===== config.mk =====
export PLATFORM = asap7
export DESIGN_NAME = ascon_stream_bridge
export DESIGN_NICKNAME = d
export VERILOG_FILES = /design/src/rtl/ascon_pkg.sv /design/src/rtl/ascon_word_packer.sv /design/src/rtl/ascon_stream_bridge.sv
export SDC_FILE = /design/constraint.sdc
export NUM_CORES = 1
export LEC_CHECK = 0
export BUFFER_PORTS_ARGS = -buffer_cell BUFx4_ASAP7_75t_R
export CAP_MARGIN = 0
export CORE_ASPECT_RATIO = 1.1
export CORE_MARGIN = 2.5
export CORE_UTILIZATION = 45
export CORNER = BC
export CTS_BUF_LIST = BUFx16f_ASAP7_75t_R
export DETAILED_ROUTE_END_ITERATION = 10
export PLACE_DENSITY_LB_ADDON = 0.15
export SLEW_MARGIN = 20
export SYNTH_ARGS = -nofsm -noshare
export SYNTH_HDL_FRONTEND = slang
export SYNTH_SLANG_ARGS = --single-unit

===== constraint.sdc =====
# times in ps, capacitances in fF
create_clock -name clk_i -period 220 [get_ports clk_i]
set_input_delay 22 -clock clk_i [delete_from_list [all_inputs] [get_ports clk_i]]
set_output_delay 22 -clock clk_i [all_outputs]
set_load 2 [all_outputs]

===== src/rtl/ascon_pkg.sv =====
// Shared types for the Ascon stream bridge: FSM state encodings and word width.
package ascon_pkg;
    localparam int WORD_W = 32;

    typedef enum logic [2:0] {
        IN_IDLE, IN_FILL, IN_LAUNCH, IN_WAIT_REQ, IN_REFILL, IN_SIGNAL, IN_WAIT_DROP
    } in_state_t;

    typedef enum logic [2:0] {
        OUT_IDLE, OUT_DRAIN, OUT_ACK, OUT_WAIT_LOW, OUT_TAIL, OUT_TAG
    } out_state_t;
endpackage


===== src/rtl/ascon_word_packer.sv =====
// Pairs 32-bit host words into 64-bit entries; strobes once per completed pair.
module ascon_word_packer import ascon_pkg::*; (
    input  logic                clk_i,
    input  logic                rst_n_i,
    input  logic                clr_i,
    input  logic                word_vld_i,
    input  logic [WORD_W-1:0]   word_i,
    output logic                entry_we_o,
    output logic [2*WORD_W-1:0] entry_o
);
    logic              half_q;
    logic [WORD_W-1:0] lo_q;

    always_ff @(posedge clk_i or negedge rst_n_i) begin
        if (!rst_n_i) begin
            half_q <= 1'b0;
            lo_q   <= '0;
        end else if (clr_i) begin
            half_q <= 1'b0;
        end else if (word_vld_i) begin
            half_q <= ~half_q;
            if (!half_q) lo_q <= word_i;
        end
    end

    assign entry_we_o = word_vld_i & half_q;
    assign entry_o    = {word_i, lo_q};
endmodule


===== src/rtl/ascon_stream_bridge.sv =====
// Bridges a 32-bit host stream to the block-buffered Ascon core: input side packs
// AD/PT into the core's buffer, output side drains ciphertext and appends the tag.
module ascon_stream_bridge import ascon_pkg::*; #(
    parameter int BUF_DEPTH = 4,
    parameter int BLK_AD_AW = 3,
    parameter int BLK_PT_AW = 3
) (
    input  logic                          clk_i,
    input  logic                          rst_n_i,
    input  logic                          start_i,
    input  logic [BLK_AD_AW-1:0]          ad_size_i,
    input  logic [BLK_PT_AW-1:0]          pt_size_i,
    input  logic [WORD_W-1:0]             in_data_i,
    input  logic                          in_valid_i,
    output logic                          in_ready_o,
    output logic [WORD_W-1:0]             out_data_o,
    output logic                          out_valid_o,
    input  logic                          out_ready_i,
    output logic                          out_last_o,
    output logic                          ascon_start_o,
    output logic [BUF_DEPTH-1:0][63:0]    data_o,
    input  logic                          data_req_i,
    output logic                          data_valid_o,
    input  logic [BUF_DEPTH-1:0][63:0]    ct_i,
    input  logic                          ct_ready_i,
    output logic                          ct_read_ack_o,
    input  logic                          done_i,
    input  logic [127:0]                  tag_i
);
    localparam int IDX_W  = (BUF_DEPTH > 1) ? $clog2(BUF_DEPTH) : 1;
    localparam int E_W    = IDX_W + 1;
    localparam int REM_W  = ((BLK_AD_AW > BLK_PT_AW) ? BLK_AD_AW : BLK_PT_AW) + 1;
    localparam int DRN_W  = REM_W + 1;
    localparam int WIDX_W = IDX_W + 2;

    // ---------------- input side ----------------
    in_state_t             in_q, in_nxt;
    logic [E_W-1:0]        e_q, e_inc;
    logic [REM_W-1:0]      rem_q, rem_dec;
    logic [BLK_PT_AW-1:0]  pt_q;
    logic                  in_done_q;
    logic                  entry_we, fill_end;
    logic [63:0]           entry;

    ascon_word_packer u_packer (
        .clk_i      (clk_i),
        .rst_n_i    (rst_n_i),
        .clr_i      (~in_ready_o),
        .word_vld_i (in_valid_i & in_ready_o),
        .word_i     (in_data_i),
        .entry_we_o (entry_we),
        .entry_o    (entry)
    );

    assign e_inc    = e_q + 1'b1;
    assign rem_dec  = rem_q - 1'b1;
    assign fill_end = entry_we && (e_inc == E_W'(BUF_DEPTH) || rem_dec == '0);

    always_comb begin
        in_nxt        = in_q;
        in_ready_o    = 1'b0;
        ascon_start_o = 1'b0;
        data_valid_o  = 1'b0;
        case (in_q)
            IN_IDLE:      if (start_i && pt_size_i != '0) in_nxt = IN_FILL;
            IN_FILL: begin
                in_ready_o = 1'b1;
                if (fill_end) in_nxt = IN_LAUNCH;
            end
            IN_LAUNCH: begin
                ascon_start_o = 1'b1;
                in_nxt        = IN_WAIT_REQ;
            end
            IN_WAIT_REQ: begin
                if (rem_q != '0) begin
                    if (data_req_i) in_nxt = IN_REFILL;
                end else if (in_done_q) begin
                    in_nxt = IN_IDLE;
                end
            end
            IN_REFILL: begin
                in_ready_o = 1'b1;
                if (fill_end) in_nxt = IN_SIGNAL;
            end
            IN_SIGNAL: begin
                data_valid_o = 1'b1;
                in_nxt       = IN_WAIT_DROP;
            end
            // A request still held high after the refill must not start another one.
            IN_WAIT_DROP: if (!data_req_i) in_nxt = IN_WAIT_REQ;
            default:      in_nxt = IN_IDLE;
        endcase
    end

    always_ff @(posedge clk_i or negedge rst_n_i) begin
        if (!rst_n_i) begin
            in_q      <= IN_IDLE;
            e_q       <= '0;
            rem_q     <= '0;
            pt_q      <= '0;
            in_done_q <= 1'b0;
            data_o    <= '0;
        end else begin
            in_q <= in_nxt;
            if (done_i) in_done_q <= 1'b1;
            if (in_q == IN_IDLE && in_nxt == IN_FILL) begin
                pt_q      <= pt_size_i;
                rem_q     <= REM_W'(ad_size_i) + REM_W'(pt_size_i);
                e_q       <= '0;
                data_o    <= '0;
                in_done_q <= 1'b0;
            end
            if (in_q == IN_WAIT_REQ && in_nxt == IN_REFILL) begin
                e_q    <= '0;
                data_o <= '0;
            end
            if (in_q == IN_WAIT_REQ && in_nxt == IN_IDLE) in_done_q <= 1'b0;
            if (entry_we) begin
                data_o[e_q[IDX_W-1:0]] <= entry;
                e_q                    <= e_inc;
                rem_q                  <= rem_dec;
            end
        end
    end

    // ---------------- output side ----------------
    out_state_t            out_q, out_nxt;
    logic [WIDX_W-1:0]     widx_q, tail_words_q;
    logic [DRN_W-1:0]      drained_q, tail_blk;
    logic                  done_q;
    logic                  out_valid_q, out_last_q;
    logic [WORD_W-1:0]     out_data_q;
    logic                  slot_free, ld, ld_last;
    logic [WORD_W-1:0]     ld_word;
    logic [1:0][WORD_W-1:0] ct_pair;
    logic [3:0][WORD_W-1:0] tag_w;

    assign slot_free = !out_valid_q || out_ready_i;
    assign ct_pair   = ct_i[widx_q[IDX_W:1]];
    assign tag_w     = tag_i;

    // Blocks still owed after the full-buffer drains, never more than one buffer.
    always_comb begin
        tail_blk = '0;
        if (DRN_W'(pt_q) > drained_q) begin
            tail_blk = DRN_W'(pt_q) - drained_q;
            if (tail_blk > DRN_W'(BUF_DEPTH)) tail_blk = DRN_W'(BUF_DEPTH);
        end
    end

    always_comb begin
        out_nxt       = out_q;
        ld            = 1'b0;
        ld_word       = ct_pair[widx_q[0]];
        ld_last       = 1'b0;
        ct_read_ack_o = 1'b0;
        case (out_q)
            OUT_IDLE: begin
                if (ct_ready_i)  out_nxt = OUT_DRAIN;
                else if (done_q) out_nxt = (tail_blk != '0) ? OUT_TAIL : OUT_TAG;
            end
            OUT_DRAIN: begin
                if (widx_q != WIDX_W'(2*BUF_DEPTH)) ld = slot_free;
                else if (slot_free)                  out_nxt = OUT_ACK;
            end
            OUT_ACK: begin
                ct_read_ack_o = 1'b1;
                out_nxt       = OUT_WAIT_LOW;
            end
            OUT_WAIT_LOW: if (!ct_ready_i) out_nxt = OUT_IDLE;
            OUT_TAIL: begin
                if (widx_q != tail_words_q) ld = slot_free;
                else if (slot_free)         out_nxt = OUT_TAG;
            end
            OUT_TAG: begin
                ld_word = tag_w[widx_q[1:0]];
                ld_last = (widx_q == WIDX_W'(3));
                if (widx_q != WIDX_W'(4)) ld = slot_free;
                else if (slot_free)       out_nxt = OUT_IDLE;
            end
            default: out_nxt = OUT_IDLE;
        endcase
    end

    always_ff @(posedge clk_i or negedge rst_n_i) begin
        if (!rst_n_i) begin
            out_q        <= OUT_IDLE;
            widx_q       <= '0;
            tail_words_q <= '0;
            drained_q    <= '0;
            done_q       <= 1'b0;
            out_valid_q  <= 1'b0;
            out_last_q   <= 1'b0;
            out_data_q   <= '0;
        end else begin
            out_q <= out_nxt;
            if (out_nxt != out_q) widx_q <= '0;
            else if (ld)          widx_q <= widx_q + 1'b1;
            // Output register captures the word, so it holds through any stall.
            if (ld) begin
                out_data_q  <= ld_word;
                out_valid_q <= 1'b1;
                out_last_q  <= ld_last;
            end else if (out_ready_i) begin
                out_valid_q <= 1'b0;
                out_last_q  <= 1'b0;
            end
            if (out_q == OUT_IDLE && out_nxt == OUT_TAIL) tail_words_q <= WIDX_W'(tail_blk) << 1;
            if (out_q == OUT_ACK) drained_q <= drained_q + DRN_W'(BUF_DEPTH);
            if (out_q == OUT_TAG && out_nxt == OUT_IDLE) begin
                done_q    <= 1'b0;
                drained_q <= '0;
            end
            if (done_i) done_q <= 1'b1;
        end
    end

    assign out_data_o  = out_data_q;
    assign out_valid_o = out_valid_q;
    assign out_last_o  = out_last_q;
endmodule

### Word-level counts from Yosys, hierarchy flattened

Index checks and enable logic that the tools add are counted.

* word-level logic and storage cells: 146
* bits of input ports: 430
* register bits: 353
* output and inout port bits: 294

* bitwise operators: 3
* equal/unequal tests: 21
* reduce and logical (&&, ||, !) cells: 28
* $lt $le $gt $ge: 7
* muxes and demuxes: 62
* add/subtract/negate cells: 6

Operators by type and width (number)
* 2-to-1 mux 256 bit: 3
* bitwise mux 256 bit: 1
* binary-select mux 64 bit (select 2 bit): 1
* demux 64 bit (select 2 bit): 1
* 2-to-1 mux 32 bit: 4
* 2-to-1 mux 64 bit: 2
* binary-select mux 32 bit (select 2 bit): 1
* 2-to-1 mux 3 bit: 19
* == test 3 bit, second input constant: 8
* case mux 3 bit (7 select lines): 1
* 2-to-1 mux 5 bit: 4
* 2-to-1 mux 1 bit: 19
* case mux 3 bit (6 select lines): 1
* 2-to-1 mux 4 bit: 4
* == test 3 x 2 -> 1 bit, second input constant: 4
* zero test 3 bit: 4
* nonzero test 2 bit: 5
* == test 3 x 1 -> 1 bit, second input constant: 3
* less-than comparator 2 x 3 -> 1 bit, second input constant: 3
* nonzero test 3 bit: 3
* logical AND 1 bit: 8
* adder 5 x 3 -> 5 bit, second input constant: 1
* > comparator 3 x 5 -> 1 bit: 1
* > comparator 5 x 3 -> 1 bit, second input constant: 1
* other kinds (23): 25

### Longest topological paths before layout

Gate-level depths: netlist of the first run.

* depth in word-level cells: 14
* mapped depth: 9
* depth with buffers taken out: 7

### Hierarchy

A second synthesis of the first run with hierarchy kept.

* cell total of the unflattened synthesis: 2306
* area, all modules: 296.907 um^2

By module, submodules not included
* ascon_stream_bridge: area an instance 272.836 um^2, cells each 2128, instances 1, sequential area each 120.547 um^2
* ascon_word_packer: area an instance 24.072 um^2, cells each 178, instances 1, sequential area each 12.510 um^2

### Worst setup path before layout of the first run

OpenSTA, ideal clock, no wires.

* path kind: register -> register
* from: register rem_q[1]
* to: register data_o[129] (netlist bit)
* stages on the path, launching flop included: 10
* data arrival time: 210.6 ps
* path buffers: 3
* clock period less this slack: 225.8 ps
* library setup time: 15.2 ps
* data required time: 204.8 ps
* slack: -5.8 ps
* cells stage by stage: DFFASRHQNx1 -> AND4x1 -> INVx2 -> AND5x2 -> OR2x2 -> BUFx6f -> BUFx12f -> BUFx6f -> OR3x1 -> OAI21x1

* word-level cells in the longest chain between the ends: 12
* elaborated cells between the ends (all ways): 17
* those cells by class: add/sub: 1; eq/ne: 2; mux: 8; reduce/logical: 6

Ends and longest elaborated chain
* start, declared: RTL line ascon_stream_bridge.sv:39 `logic [REM_W-1:0] rem_q, rem_dec;`
* start signal, assigned: RTL line ascon_stream_bridge.sv:108 `rem_q <= REM_W'(ad_size_i) + REM_W'(pt_size_i);`
* start signal, assigned: RTL line ascon_stream_bridge.sv:121 `rem_q <= rem_dec;`
* subtractor 4 x 1 -> 4 bit: RTL line ascon_stream_bridge.sv:56 `assign rem_dec = rem_q - 1'b1;`
* zero test 4 bit: RTL line ascon_stream_bridge.sv:57 `assign fill_end = entry_we && (e_inc == E_W'(BUF_DEPTH) || rem_dec == '0);`
* logical OR 1 bit: RTL line ascon_stream_bridge.sv:57
* logical AND 1 bit: RTL line ascon_stream_bridge.sv:57
* 2-to-1 mux 3 bit (on tied branches): RTL line ascon_stream_bridge.sv:83, ascon_stream_bridge.sv:68
* case mux 3 bit (7 select lines) (*): RTL line ascon_stream_bridge.sv:64 `case (in_q)`
* == test 3 x 1 -> 1 bit: RTL line ascon_stream_bridge.sv:106 `if (in_q == IN_IDLE && in_nxt == IN_FILL) begin`
* logical AND 1 bit: RTL line ascon_stream_bridge.sv:106
* 2-to-1 mux 256 bit: RTL line ascon_stream_bridge.sv:106
* 2-to-1 mux 256 bit (*): RTL line ascon_stream_bridge.sv:113 `if (in_q == IN_WAIT_REQ && in_nxt == IN_REFILL) begin`
* bitwise mux 256 bit: RTL line ascon_stream_bridge.sv:119 `data_o[e_q[IDX_W-1:0]] <= entry;`
* 2-to-1 mux 256 bit (*): RTL line ascon_stream_bridge.sv:118 `if (entry_we) begin`
* end signal, assigned by index: RTL line ascon_stream_bridge.sv:119
* end, declared: RTL line ascon_stream_bridge.sv:21 `output logic [BUF_DEPTH-1:0][63:0] data_o,`

Every way passes the cells marked *; elsewhere a longest branch is shown, timed or not.
A chain may end at the register's enable or synchronous reset.

### Final worst setup path of the first run

* from: register in_q[0]
* to: register data_o[10] (netlist bit)

* word-level cells in the longest chain between the ends: 14
* elaborated cells between the ends (all ways): 28
* those cells by class: eq/ne: 8; mux: 13; bitwise: 2; reduce/logical: 5

Ends and longest elaborated chain
* start, declared: RTL line ascon_stream_bridge.sv:37 `in_state_t in_q, in_nxt;`
* start signal, assigned: RTL line ascon_stream_bridge.sv:104 `in_q <= in_nxt;`
* == test 3 bit / == test 3 x 1 -> 1 bit (equally long branches): RTL line ascon_stream_bridge.sv:64
* OR reduction 2 bit (no source line)
* 2-to-1 mux 1 bit: RTL line ascon_stream_bridge.sv:64
* AND 1 bit: RTL line ascon_stream_bridge.sv:49 `.word_vld_i (in_valid_i & in_ready_o),`
* AND 1 bit: RTL line ascon_word_packer.sv:26 `assign entry_we_o = word_vld_i & half_q;`
* logical AND 1 bit: RTL line ascon_stream_bridge.sv:57
* 2-to-1 mux 3 bit (on tied branches): RTL line ascon_stream_bridge.sv:83, ascon_stream_bridge.sv:68
* case mux 3 bit (7 select lines): RTL line ascon_stream_bridge.sv:64
* == test 3 x 1 -> 1 bit: RTL line ascon_stream_bridge.sv:106
* logical AND 1 bit: RTL line ascon_stream_bridge.sv:106
* 2-to-1 mux 256 bit: RTL line ascon_stream_bridge.sv:106
* 2-to-1 mux 256 bit: RTL line ascon_stream_bridge.sv:113
* bitwise mux 256 bit: RTL line ascon_stream_bridge.sv:119
* 2-to-1 mux 256 bit (*): RTL line ascon_stream_bridge.sv:118

Marked as above.

==> out/qor.yml, run 1 <==
die:
  start_util_pct: 45.8
  die_x_um: 29.6
  die_h_um: 32.1
  dieArea_um2: 952
  core_area_um2: 657
  rows: 99
  pin_count: 724
critical_path:
  cp_slowest_stage_delay_ps: 53
  worstPathArrival_ps: 269
  reg2reg_depth: 6
  cp-startpoint: "in_q[0]$_DFF_PN0_"
  worstPathRequired_ps: 261
  critPathBufInv: 1
  slowest_stage: "DFFASRHQNx1"
  end_kind: "flip-flop"
  worstPathCellList: "XOR2x1, AND4x2, NAND2x2, OR2x6, BUFx6f, OAI21x1"
  cp_num_cells: 6
  rrSetupSlack_ps: -8
  crit_type: "reg2reg"
  crit_family: "simple AND/OR/NAND/NOR gates"
  critPathMaxFanout: 20
  crit_path_start_kind: "flip-flop"
  reg2reg_from: "in_q[0]$_DFF_PN0_"
cells_and_area:
  antenna_cells: 0
  design_area_um2: 418
  n_fill_cell: 3429
  syn2layout_area_growth_pct: 38.9
  layout.nets: 3885
  layout-drive-gt1-share_pct: 39.4
sta:
  finalSetupViolCount: 55
  setup_slack_ps: -8.29
  skew_ps: 6.08
  final_hold_viol_count: 0
  tightest_slew_ps: 174
  fin_crit_sh_pct: 104
  drv_slew: 0
  fmax_ghz: 4.38
  rsz0062_at_grt: "true"
  tns_ps: -151
  relSlewSlack_pct: 45.5
  min_period_ps: 228
routing:
  drt-initial-drc-count: 608
  routed_via_density: 7.39
  wl_per_cell_um: 3.07
  wl_mm: 11.2
  drcViolationCount: 0
  vias: 27051
  final_antenna_net_count: 0
  first_pass_iters: 4
place:
  gp_congestion: 0.631
  placed_area_um2: 394
  port_buffers: 723
  hpwl_mm: 8.78
clock_network:
  cts_sinks: 351
  numCtsBuffers: 19
  root_buffer: "BUFx16f"
  clkTransAtPathRegs_ps: 16
  clk_latency_ps: 58
  max-clock-path-buffers: 3
  cts.htree.levels: 1
  tritoncts: "built"
global_route:
  track_usage_pct: 13.2
  grt_max_degree: 82
  grt_overflow: 0
  first_global_vias: 23830
  grt_pass1_wl_mm: 15.6
hold_path:
  min_path_type: "in2reg"
  holdPathStages: 4
  worstHoldStart: "ad_size_i[2]"
run_status:
  failed_checks: "negative setup slack"
  run_status: "finished, violations left"
pwr:
  p_leak_nw: 253
  p_per_area_nw_per_um2: 28900
  worst_ir_drop_vdd_v: 0.0105
logic_synthesis:
  synth-main-ff-cell: "DFFASRHQNx1"
  yosys_register_bits: 351
  async_reset_ff_share_pct: 100
  ys_warn_count: 1
  synth.cell_area_um2: 301
  syn_inst: 2296
  synthDistinctLibCells: 45
  syn_area_per_cell_um2: 0.131
  ys_seq_area_share_pct: 44.3
job:
  maxCapViolCount: 0
==> per-layer routing <==
layer,wire (µm),up-vias,global-route usage (%)
M1,-,9476,-
M2,3490,14594,27.5
M3,5100,2523,25.2
M4,2060,446,8.54
M5,567,8,3.60
M6,1,4,0
M7,0,-,0
==> sequential cells by signal, indices dropped and copies added, names as in the netlist <==
register,flops
in_done_q,1
u_packer.half_q,1
drained_q,3
pt_q,3
rem_q,4
in_q,3
out_last_o,1
done_q,1
out_q,3
out_valid_o,1
widx_q,4
out_data_o,32
u_packer.lo_q,32
e_q,3
tail_words_q,3
data_o,256
==> final timing paths <==
kind / to
worst min-delay path: rem_q[2]$_DFFE_PN0P_
worst max register to register: data_o[10]$_DFF_PN0_
worst max-delay path: data_o[10]$_DFF_PN0_
max in group asynchronous: data_o[32]$_DFF_PN0_
min in group asynchronous: u_packer.half_q$_DFFE_PN0P_
worst min register to register: out_data_o[5]$_DFFE_PN0P_
==> where the power goes <==
part | total (mW) | switching [mW] | internal [mW]
clock | 1.70 | 0.877 | 0.822
sequential | 3.29 | 0.620 | 2.67
combinational | 7.07 | 3.42 | 3.65
total | 12.1 | 4.91 | 7.14
==> synthesized netlist by cell type (4+ instances only) <==
master / number / share of area (%)
AND2x2: 68 / 2.0
AND3x1: 148 / 4.3
AND4x1: 4 / 0.14
AO21x1: 299 / 8.7
AO221x1: 20 / 0.97
AOI21x1: 49 / 1.9
BUFx12f: 5 / 0.44
BUFx2: 152 / 3.7
BUFx3: 23 / 0.67
BUFx4f: 9 / 0.35
BUFx6f: 27 / 1.3
DFFASRHQNx1: 351 / 44
INVx1: 408 / 5.9
NAND2x1: 100 / 2.9
NOR2x1: 39 / 1.1
OA211x2: 133 / 5.2
OA21x2: 22 / 0.75
OAI21x1: 184 / 7.1
OR2x2: 51 / 1.5
OR3x1: 142 / 4.1
OR3x2: 20 / 0.68
OR5x1: 5 / 0.19
XNOR2x2: 7 / 0.37
==> cells in the final DEF, fill, tap and decap left out, drive strengths merged <==
cell type / synthesis / routed
AND2: 69 / 69
AND3: 149 / 149
AND4: 5 / 5
AND5: 2 / 2
AO21: 302 / 302
AO22: 1 / 1
AO221: 20 / 20
AO32: 2 / 2
AO33: 1 / 1
AOI21: 49 / 49
AOI211: 1 / 1
BUF: 216 / 1019
CKINVDC: 0 / 3
DFFASRHQN: 351 / 351
FA: 3 / 3
INV: 409 / 420
NAND2: 101 / 101
NAND3: 1 / 1
NOR2: 40 / 40
OA21: 22 / 22
OA211: 133 / 133
OA31: 1 / 1
OAI21: 184 / 184
OAI22: 2 / 2
OR2: 51 / 51
OR3: 162 / 162
OR4: 3 / 3
OR5: 5 / 5
TIEHI: 1 / 352
XNOR2: 8 / 8
XOR2: 2 / 2
==> what timing repair did <==
| action | in CTS | in global routing |
|---|---|---|
| setup buffers | 6 | 33 |
| endpoints found under the setup margin | 194 | 265 |
| endpoints found under the hold margin | 253 | 0 |
| gates cloned | 0 | 14 |
| hold buffers | 80 | 0 |
| pin swaps | 8 | 38 |
==> cell families after synthesis <==
logic type	count (synthesis)	share of synthesized area [%]
AOI/OAI and AO/OA	718	25.1
xor gates and xnor gates	10	0.543
adders and majority gates	3	0.204
buffers and inverters	625	12.4
DFF	351	44.3
other	1	0.0145
and+or+nand+nor	588	17.5
==> worst min-delay path, delay by kind of cell <==
family                   cells  cell delay, ps
AO/OA/AOI/OAI                2              20
buffers and inverters        1              17
adder cells (fa/ha/maj)      1              14
==> stage by stage <==
| step | instances | setup slack, ps | hold slack [ps] | total power, mW | util [%] |
|---|---|---|---|---|---|
| finish | 3662 | -8.29 | 6.38 | 12.1 | 63.6 |
| global route | 3662 | -7.76 | 2.35 | 12.4 | 63.6 |
| global placement | 3497 | -2.92 | 36.7 | 9.90 | 60.0 |
| detailed placement | 3497 | -5.41 | 38.0 | 9.95 | 60.0 |
| floorplan | 2647 | -1.02 | 5.10 | 8.54 | - |
| CTS | 3615 | -0.931 | 2.06 | 11.7 | 62.3 |
==> cell type report <==
cell class	instances	area [µm²]	area share, %
tie cells	352	15.4	3.69
well taps	198	5.77	1.38
clock inverters	14	1.66	0.398
inverters	409	18.0	4.32
repair buffers	1000	106	25.5
clock buffers	19	6.09	1.46
multi-input cells	1319	131	31.4
flip-flops and latches	351	133	31.9
Note: power is estimated with default switching activity, not from simulation.
==> inputs of run 2 (changes only) <==
- clock period: 220 -> 250 ps (I/O delays scaled with it)
==> out/qor.yml, run 2 (same netlist as run 1, synthesis figures left out) <==
run_status:
  run_status: "finished, final reports clean"
clock_network:
  clk_latency_ps: 60  # +3 ps
  root_buffer: "BUFx16f"
  clkTransAtPathRegs_ps: 13  # -3 ps
  cts.htree.levels: 1  # unchanged
  numCtsBuffers: 20  # +1
  max-clock-path-buffers: 3  # unchanged
  tritoncts: "built"
  cts_sinks: 351  # unchanged
pwr:
  worst_ir_drop_vdd_v: 0.0115  # +9.8%
  p_leak_nw: 227  # -10%
  p_per_area_nw_per_um2: 26600  # -7.7%
sta:
  worst_hold_slack_ps: 4.49  # -1.89 ps
  fin_crit_sh_pct: 98.9  # -4.9 points
  finalSetupViolCount: 0  # -100%
  tightest_slew_ps: 196  # +22.2 ps
  skew_ps: 6.56  # +0.471 ps
  fmax_ghz: 4.05  # -7.6%
  drv_slew: 0  # unchanged
  relSlewSlack_pct: 38.6  # -6.9 points
  min_period_ps: 247  # +18.9 ps
  final_hold_viol_count: 0  # unchanged
routing:
  drt-initial-drc-count: 881  # +45%
  wl_mm: 11.1  # -1.1%
  routed_via_density: 7.48  # +1.3%
  wl_per_cell_um: 3.12  # +1.8%
  first_pass_iters: 4  # unchanged
  m2Wirelength_mm: 3.40  # -2.8%
  vias: 26643  # -1.5%
  wl_m3_mm: 4.98  # -2.4%
  route.m4.wl_mm: 2.16  # +4.6%
  final_antenna_net_count: 0  # unchanged
  drcViolationCount: 0  # unchanged
cells_and_area:
  antenna_cells: 0  # unchanged
  fin_cells: 3560  # -2.8%
  design_area_um2: 402  # -3.9%
  largest-register: "data_o"
  multi_input_area_um2: 130  # -0.78%
  layout-drive-gt1-share_pct: 37.2  # -2.1 points
  seq_area_um2: 133  # unchanged
  n_fill_cell: 3497  # +2.0%
  layout.nets: 3782  # -2.7%
  postLayoutCoreUtil_pct: 61.1  # -2.5 points
  final_common_cell: "BUFx4"
  mostFrequentLayoutCells: "722 x BUFx4, 407 x INVx1, 352 x TIEHIx1"
  syn2layout_area_growth_pct: 33.6
  largest_register_ffs: 256  # unchanged
global_route:
  grt_pass1_wl_mm: 15.7  # +0.58%
  grt_overflow: 0  # unchanged
  grt_max_degree: 75  # -8.5%
  first_global_vias: 23202  # -2.6%
  track_usage_pct: 13.3  # +0.14 points
critical_path:
  crit_type: "reg2reg"
  reg2reg_from: "widx_q[1]$_DFFE_PN0P_"
  critPathMaxFanout: 28  # +40%
  slowest_stage: "DFFASRHQNx1"
  rrSetupSlack_ps: 3  # +11 ps
  critPathBufInv: 3  # +2
  worstPathCellList: "BUFx6f, INVx3, BUFx6f, OA211x2, AO21x1, AO21x1, AO221x1, OAI21x1"
  end_kind: "flip-flop"
  crit_family: "compound AO/OA/AOI/OAI gates"
  worstPathArrival_ps: 290  # +21 ps
  cp_slowest_stage_delay_ps: 50  # -3 ps
  cp-startpoint: "widx_q[1]$_DFFE_PN0P_"
  worstPathRequired_ps: 293  # +32 ps
  crit_path_start_kind: "flip-flop"
place:
  hpwl_mm: 8.76  # -0.19%
  gp_congestion: 0.633  # +0.36%
  port_buffers: 723  # unchanged
  dp.cells: 3440  # -1.6%
  placed_area_um2: 387  # -1.9%
die:
  die_x_um: 29.6  # unchanged
  rows: 99  # unchanged
  die_h_um: 32.1  # unchanged
  start_util_pct: 45.8  # unchanged
  pin_count: 724  # unchanged
  dieArea_um2: 952  # unchanged
  core_area_um2: 657  # unchanged
job:
  maxCapViolCount: 0  # unchanged
hold_path:
  min_path_type: "in2reg"
  worstHoldStart: "out_ready_i"
run 2: cell count changes in the layout (fill, tap and decap cells not counted), moves of 4 or more:
cell and change:
NAND2x1 +6, NAND2x2 -6, BUFx6f -22, BUFx4f -15
BUFx4 -4, BUFx3 -31, BUFx12f -27
run 2: area by class of cell:
class,instances,share of cell area (%)
Tie cell,352,3.83
Clock buffer,21,1.68
Sequential cell,351,33.1
Clock inverter,14,0.490
Timing Repair Buffer,896,22.5
Tap cell,198,1.44
Inverter,409,4.47
Multi-Input combinational cell,1319,32.5
run 2: timing repair:
action,CTS,global route
hold endpoints to repair,209,0
resized for setup,0,1
setup buffers,0,8
setup endpoints to repair,0,37
hold buffers,77,0
run 2: worst paths after layout:
kind                       cells past startpoint                         end
hold reg to reg                                1  out_data_o[28]$_DFFE_PN0P_
hold / removal                                 4      out_last_o$_DFFE_PN0P_
min in group asynchronous                      3       data_o[152]$_DFF_PN0_
setup / recovery                               8  out_data_o[25]$_DFFE_PN0P_
setup reg to reg                               8  out_data_o[25]$_DFFE_PN0P_
max in group asynchronous                      3  out_data_o[16]$_DFFE_PN0P_
run 2: through the flow:
stage	power, mW	TNS [ps]	setup WS [ps]
after CTS	10.6	0	9.46
after detailed placement	9.03	0	13.1
after floorplan	7.51	0	24.2
after global routing	11.0	-0.616	-0.224
after global placement	8.98	0	15.7
final	10.7	0	2.80
run 2: worst reg2reg max path, stage delays in order, from the launching register on:
cell         delay [ps]
DFFASRHQNx1          50
BUFx6f               25
INVx3                18
BUFx6f               18
OA211x2              59
AO21x1               16
AO21x1               15
AO221x1              23
OAI21x1               7
run 2: metal layers:
layer	track usage, %	vias up	part of all wire, %
M7	0	-	0
M6	0.00625	2	0.0090
M5	3.69	8	5.2
M4	10.0	416	19
M3	25.3	2509	45
M2	26.7	14437	31
M1	-	9271	-
run 2: where the power goes:
part           internal (mW)  switching, mW  total (mW)
sequential              2.35          0.555        2.91
combinational           3.07           3.11        6.18
clock                  0.798          0.806        1.60
==> inputs of run 3 (changes only) <==
- clock period: 250 -> 230 ps (I/O delays scaled with it)
==> out/qor.yml, run 3 (same netlist as run 1, synthesis figures left out) <==
global_route:
  grt_overflow: 0  # unchanged
  grt_max_degree: 68  # -9.3%
  track_usage_pct: 13.3  # about the same
  grt_pass1_wl_mm: 15.7  # +0.10%
  first_global_vias: 23690  # +2.1%
place:
  hpwl_mm: 8.85  # +0.97%
  gp_congestion: 0.638  # +0.84%
  dp.cells: 3481  # +1.2%
  port_buffers: 723  # unchanged
sta:
  final_hold_viol_count: 0  # unchanged
  skew_ps: 6.86  # +0.308 ps
  relSlewSlack_pct: 48.5  # +9.9 points
  fin_crit_sh_pct: 101  # +2.3 points
  min_period_ps: 233  # -14.4 ps
  finalSetupViolCount: 20  # +20
  drv_slew: 0  # unchanged
  rsz0062_at_grt: "true"
  fmax_ghz: 4.30  # +6.2%
  tightest_slew_ps: 165  # -31.6 ps
  setup_slack_ps: -2.82  # -5.63 ps
critical_path:
  critPathMaxFanout: 38  # +36%
  crit_path_start_kind: "flip-flop"
  worstPathArrival_ps: 278  # -13 ps
  end_kind: "flip-flop"
  crit_type: "reg2reg"
  worstPathRequired_ps: 275  # -18 ps
routing:
  first_pass_iters: 4  # unchanged
  routed_via_density: 7.45  # -0.52%
  wl_per_cell_um: 3.07  # -1.5%
  drcViolationCount: 0  # unchanged
  drt-initial-drc-count: 754  # -14%
  final_antenna_net_count: 0  # unchanged
  wl_mm: 11.1  # about the same
  vias: 26907  # +0.99%
pwr:
  power.total_mw: 11.9  # +11%
  worst_ir_drop_vdd_v: 0.0110  # -3.9%
  p_leak_nw: 235  # +3.8%
  p_per_area_nw_per_um2: 29100  # +9.1%
clock_network:
  clk_latency_ps: 61  # about the same
  max-clock-path-buffers: 3  # unchanged
  cts.htree.levels: 1  # unchanged
  cts_sinks: 351  # unchanged
  numCtsBuffers: 19  # -5.0%
  clkTransAtPathRegs_ps: 16  # +3 ps
  tritoncts: "built"
  root_buffer: "BUFx16f"
die:
  die_x_um: 29.6  # unchanged
  start_util_pct: 45.8  # unchanged
  core_area_um2: 657  # unchanged
  die_h_um: 32.1  # unchanged
  rows: 99  # unchanged
  dieArea_um2: 952  # unchanged
  pin_count: 724  # unchanged
cells_and_area:
  final_common_cell: "BUFx4"
  largest_register_ffs: 256  # unchanged
  mostFrequentLayoutCells: "722 x BUFx4, 407 x INVx1, 352 x TIEHIx1"
  antenna_cells: 0  # unchanged
  largest-register: "data_o"
  layout-drive-gt1-share_pct: 38.3  # +1.0 points
  fin_cells: 3614  # +1.5%
  syn2layout_area_growth_pct: 35.7
  layout.nets: 3837  # +1.5%
run_status:
  failed_checks: "negative setup slack"
  run_status: "finished, violations left"
hold_path:
  min_path_type: "in2async"
job:
  maxCapViolCount: 0  # unchanged
[run 3: critical path, stage by stage, from the launching register on]
cell and delay (ps):
DFFASRHQNx1 48, BUFx6f 21, INVx2 14, BUFx6f 20
OA211x2 31, AO21x1 15, OAI21x1 8, OA211x2 29
AOI21x1 10
[run 3: repair_timing]
item / in CTS / in global routing
cloned: 0 / 2
setup buffers: 6 / 15
pin swaps: 0 / 20
hold buffers: 78 / 0
gates resized for setup: 1 / 25
endpoints found under the setup margin: 90 / 194
hold endpoints to repair: 214 / 0
[run 3: area by class of cell]
cell class / instances / area [µm²]
Fill cell: 3502 / 249
Sequential cell: 351 / 133
Multi-Input combinational cell: 1319 / 131
Timing Repair Buffer: 952 / 97.4
Inverter: 409 / 18.0
Tie cell: 352 / 15.4
Clock buffer: 19 / 6.09
Tap cell: 198 / 5.77
Clock inverter: 14 / 1.56
[run 3: path summary, 6_finish.rpt]
| path | from | end | slack, ps | cells after the start |
|---|---|---|---|---|
| setup / recovery | widx_q[2]$_DFFE_PN0P_ | out_data_o[0]$_DFFE_PN0P_ | -3 | 8 |
| hold / removal | rst_n_i | data_o[223]$_DFF_PN0_ | 2 | 3 |
| setup reg to reg | widx_q[2]$_DFFE_PN0P_ | out_data_o[0]$_DFFE_PN0P_ | -3 | 8 |
| hold reg to reg | out_data_o[10]$_DFFE_PN0P_ | out_data_o[10]$_DFFE_PN0P_ | 38 | 1 |
| max in group asynchronous | rst_n_i | u_packer.lo_q[16]$_DFFE_PN0P_ | 161 | 3 |
| min in group clk_i | out_ready_i | out_last_o$_DFFE_PN0P_ | 3 | 4 |
[run 3: stage by stage]
stage	hold slack (ps)	utilization (%)	TNS [ps]	instance area, µm²	worst slack, ps
floorplan	6.10	-	0	316	4.17
global placement	32.8	59.6	0	391	1.46
finish	2.25	62.1	-26.5	408	-2.82
global route	0.885	62.1	-171	408	-8.56
detailed placement	33.9	59.6	-25.2	391	-2.44
CTS	0.00105	61.7	0	405	0.149
[run 3: power breakdown]
| group | switching, mW | internal (mW) |
|---|---|---|
| registers | 0.580 | 2.56 |
| logic | 3.48 | 3.60 |
| clock network | 0.850 | 0.791 |
[run 3: per-layer routing]
layer	global-route usage, %	vias up	wire length [µm]
M7	0	-	0
M6	0.00625	0	4
M5	3.63	6	570
M4	9.47	388	2120
M3	25.6	2501	5050
M2	26.9	14633	3370
M1	-	9379	-
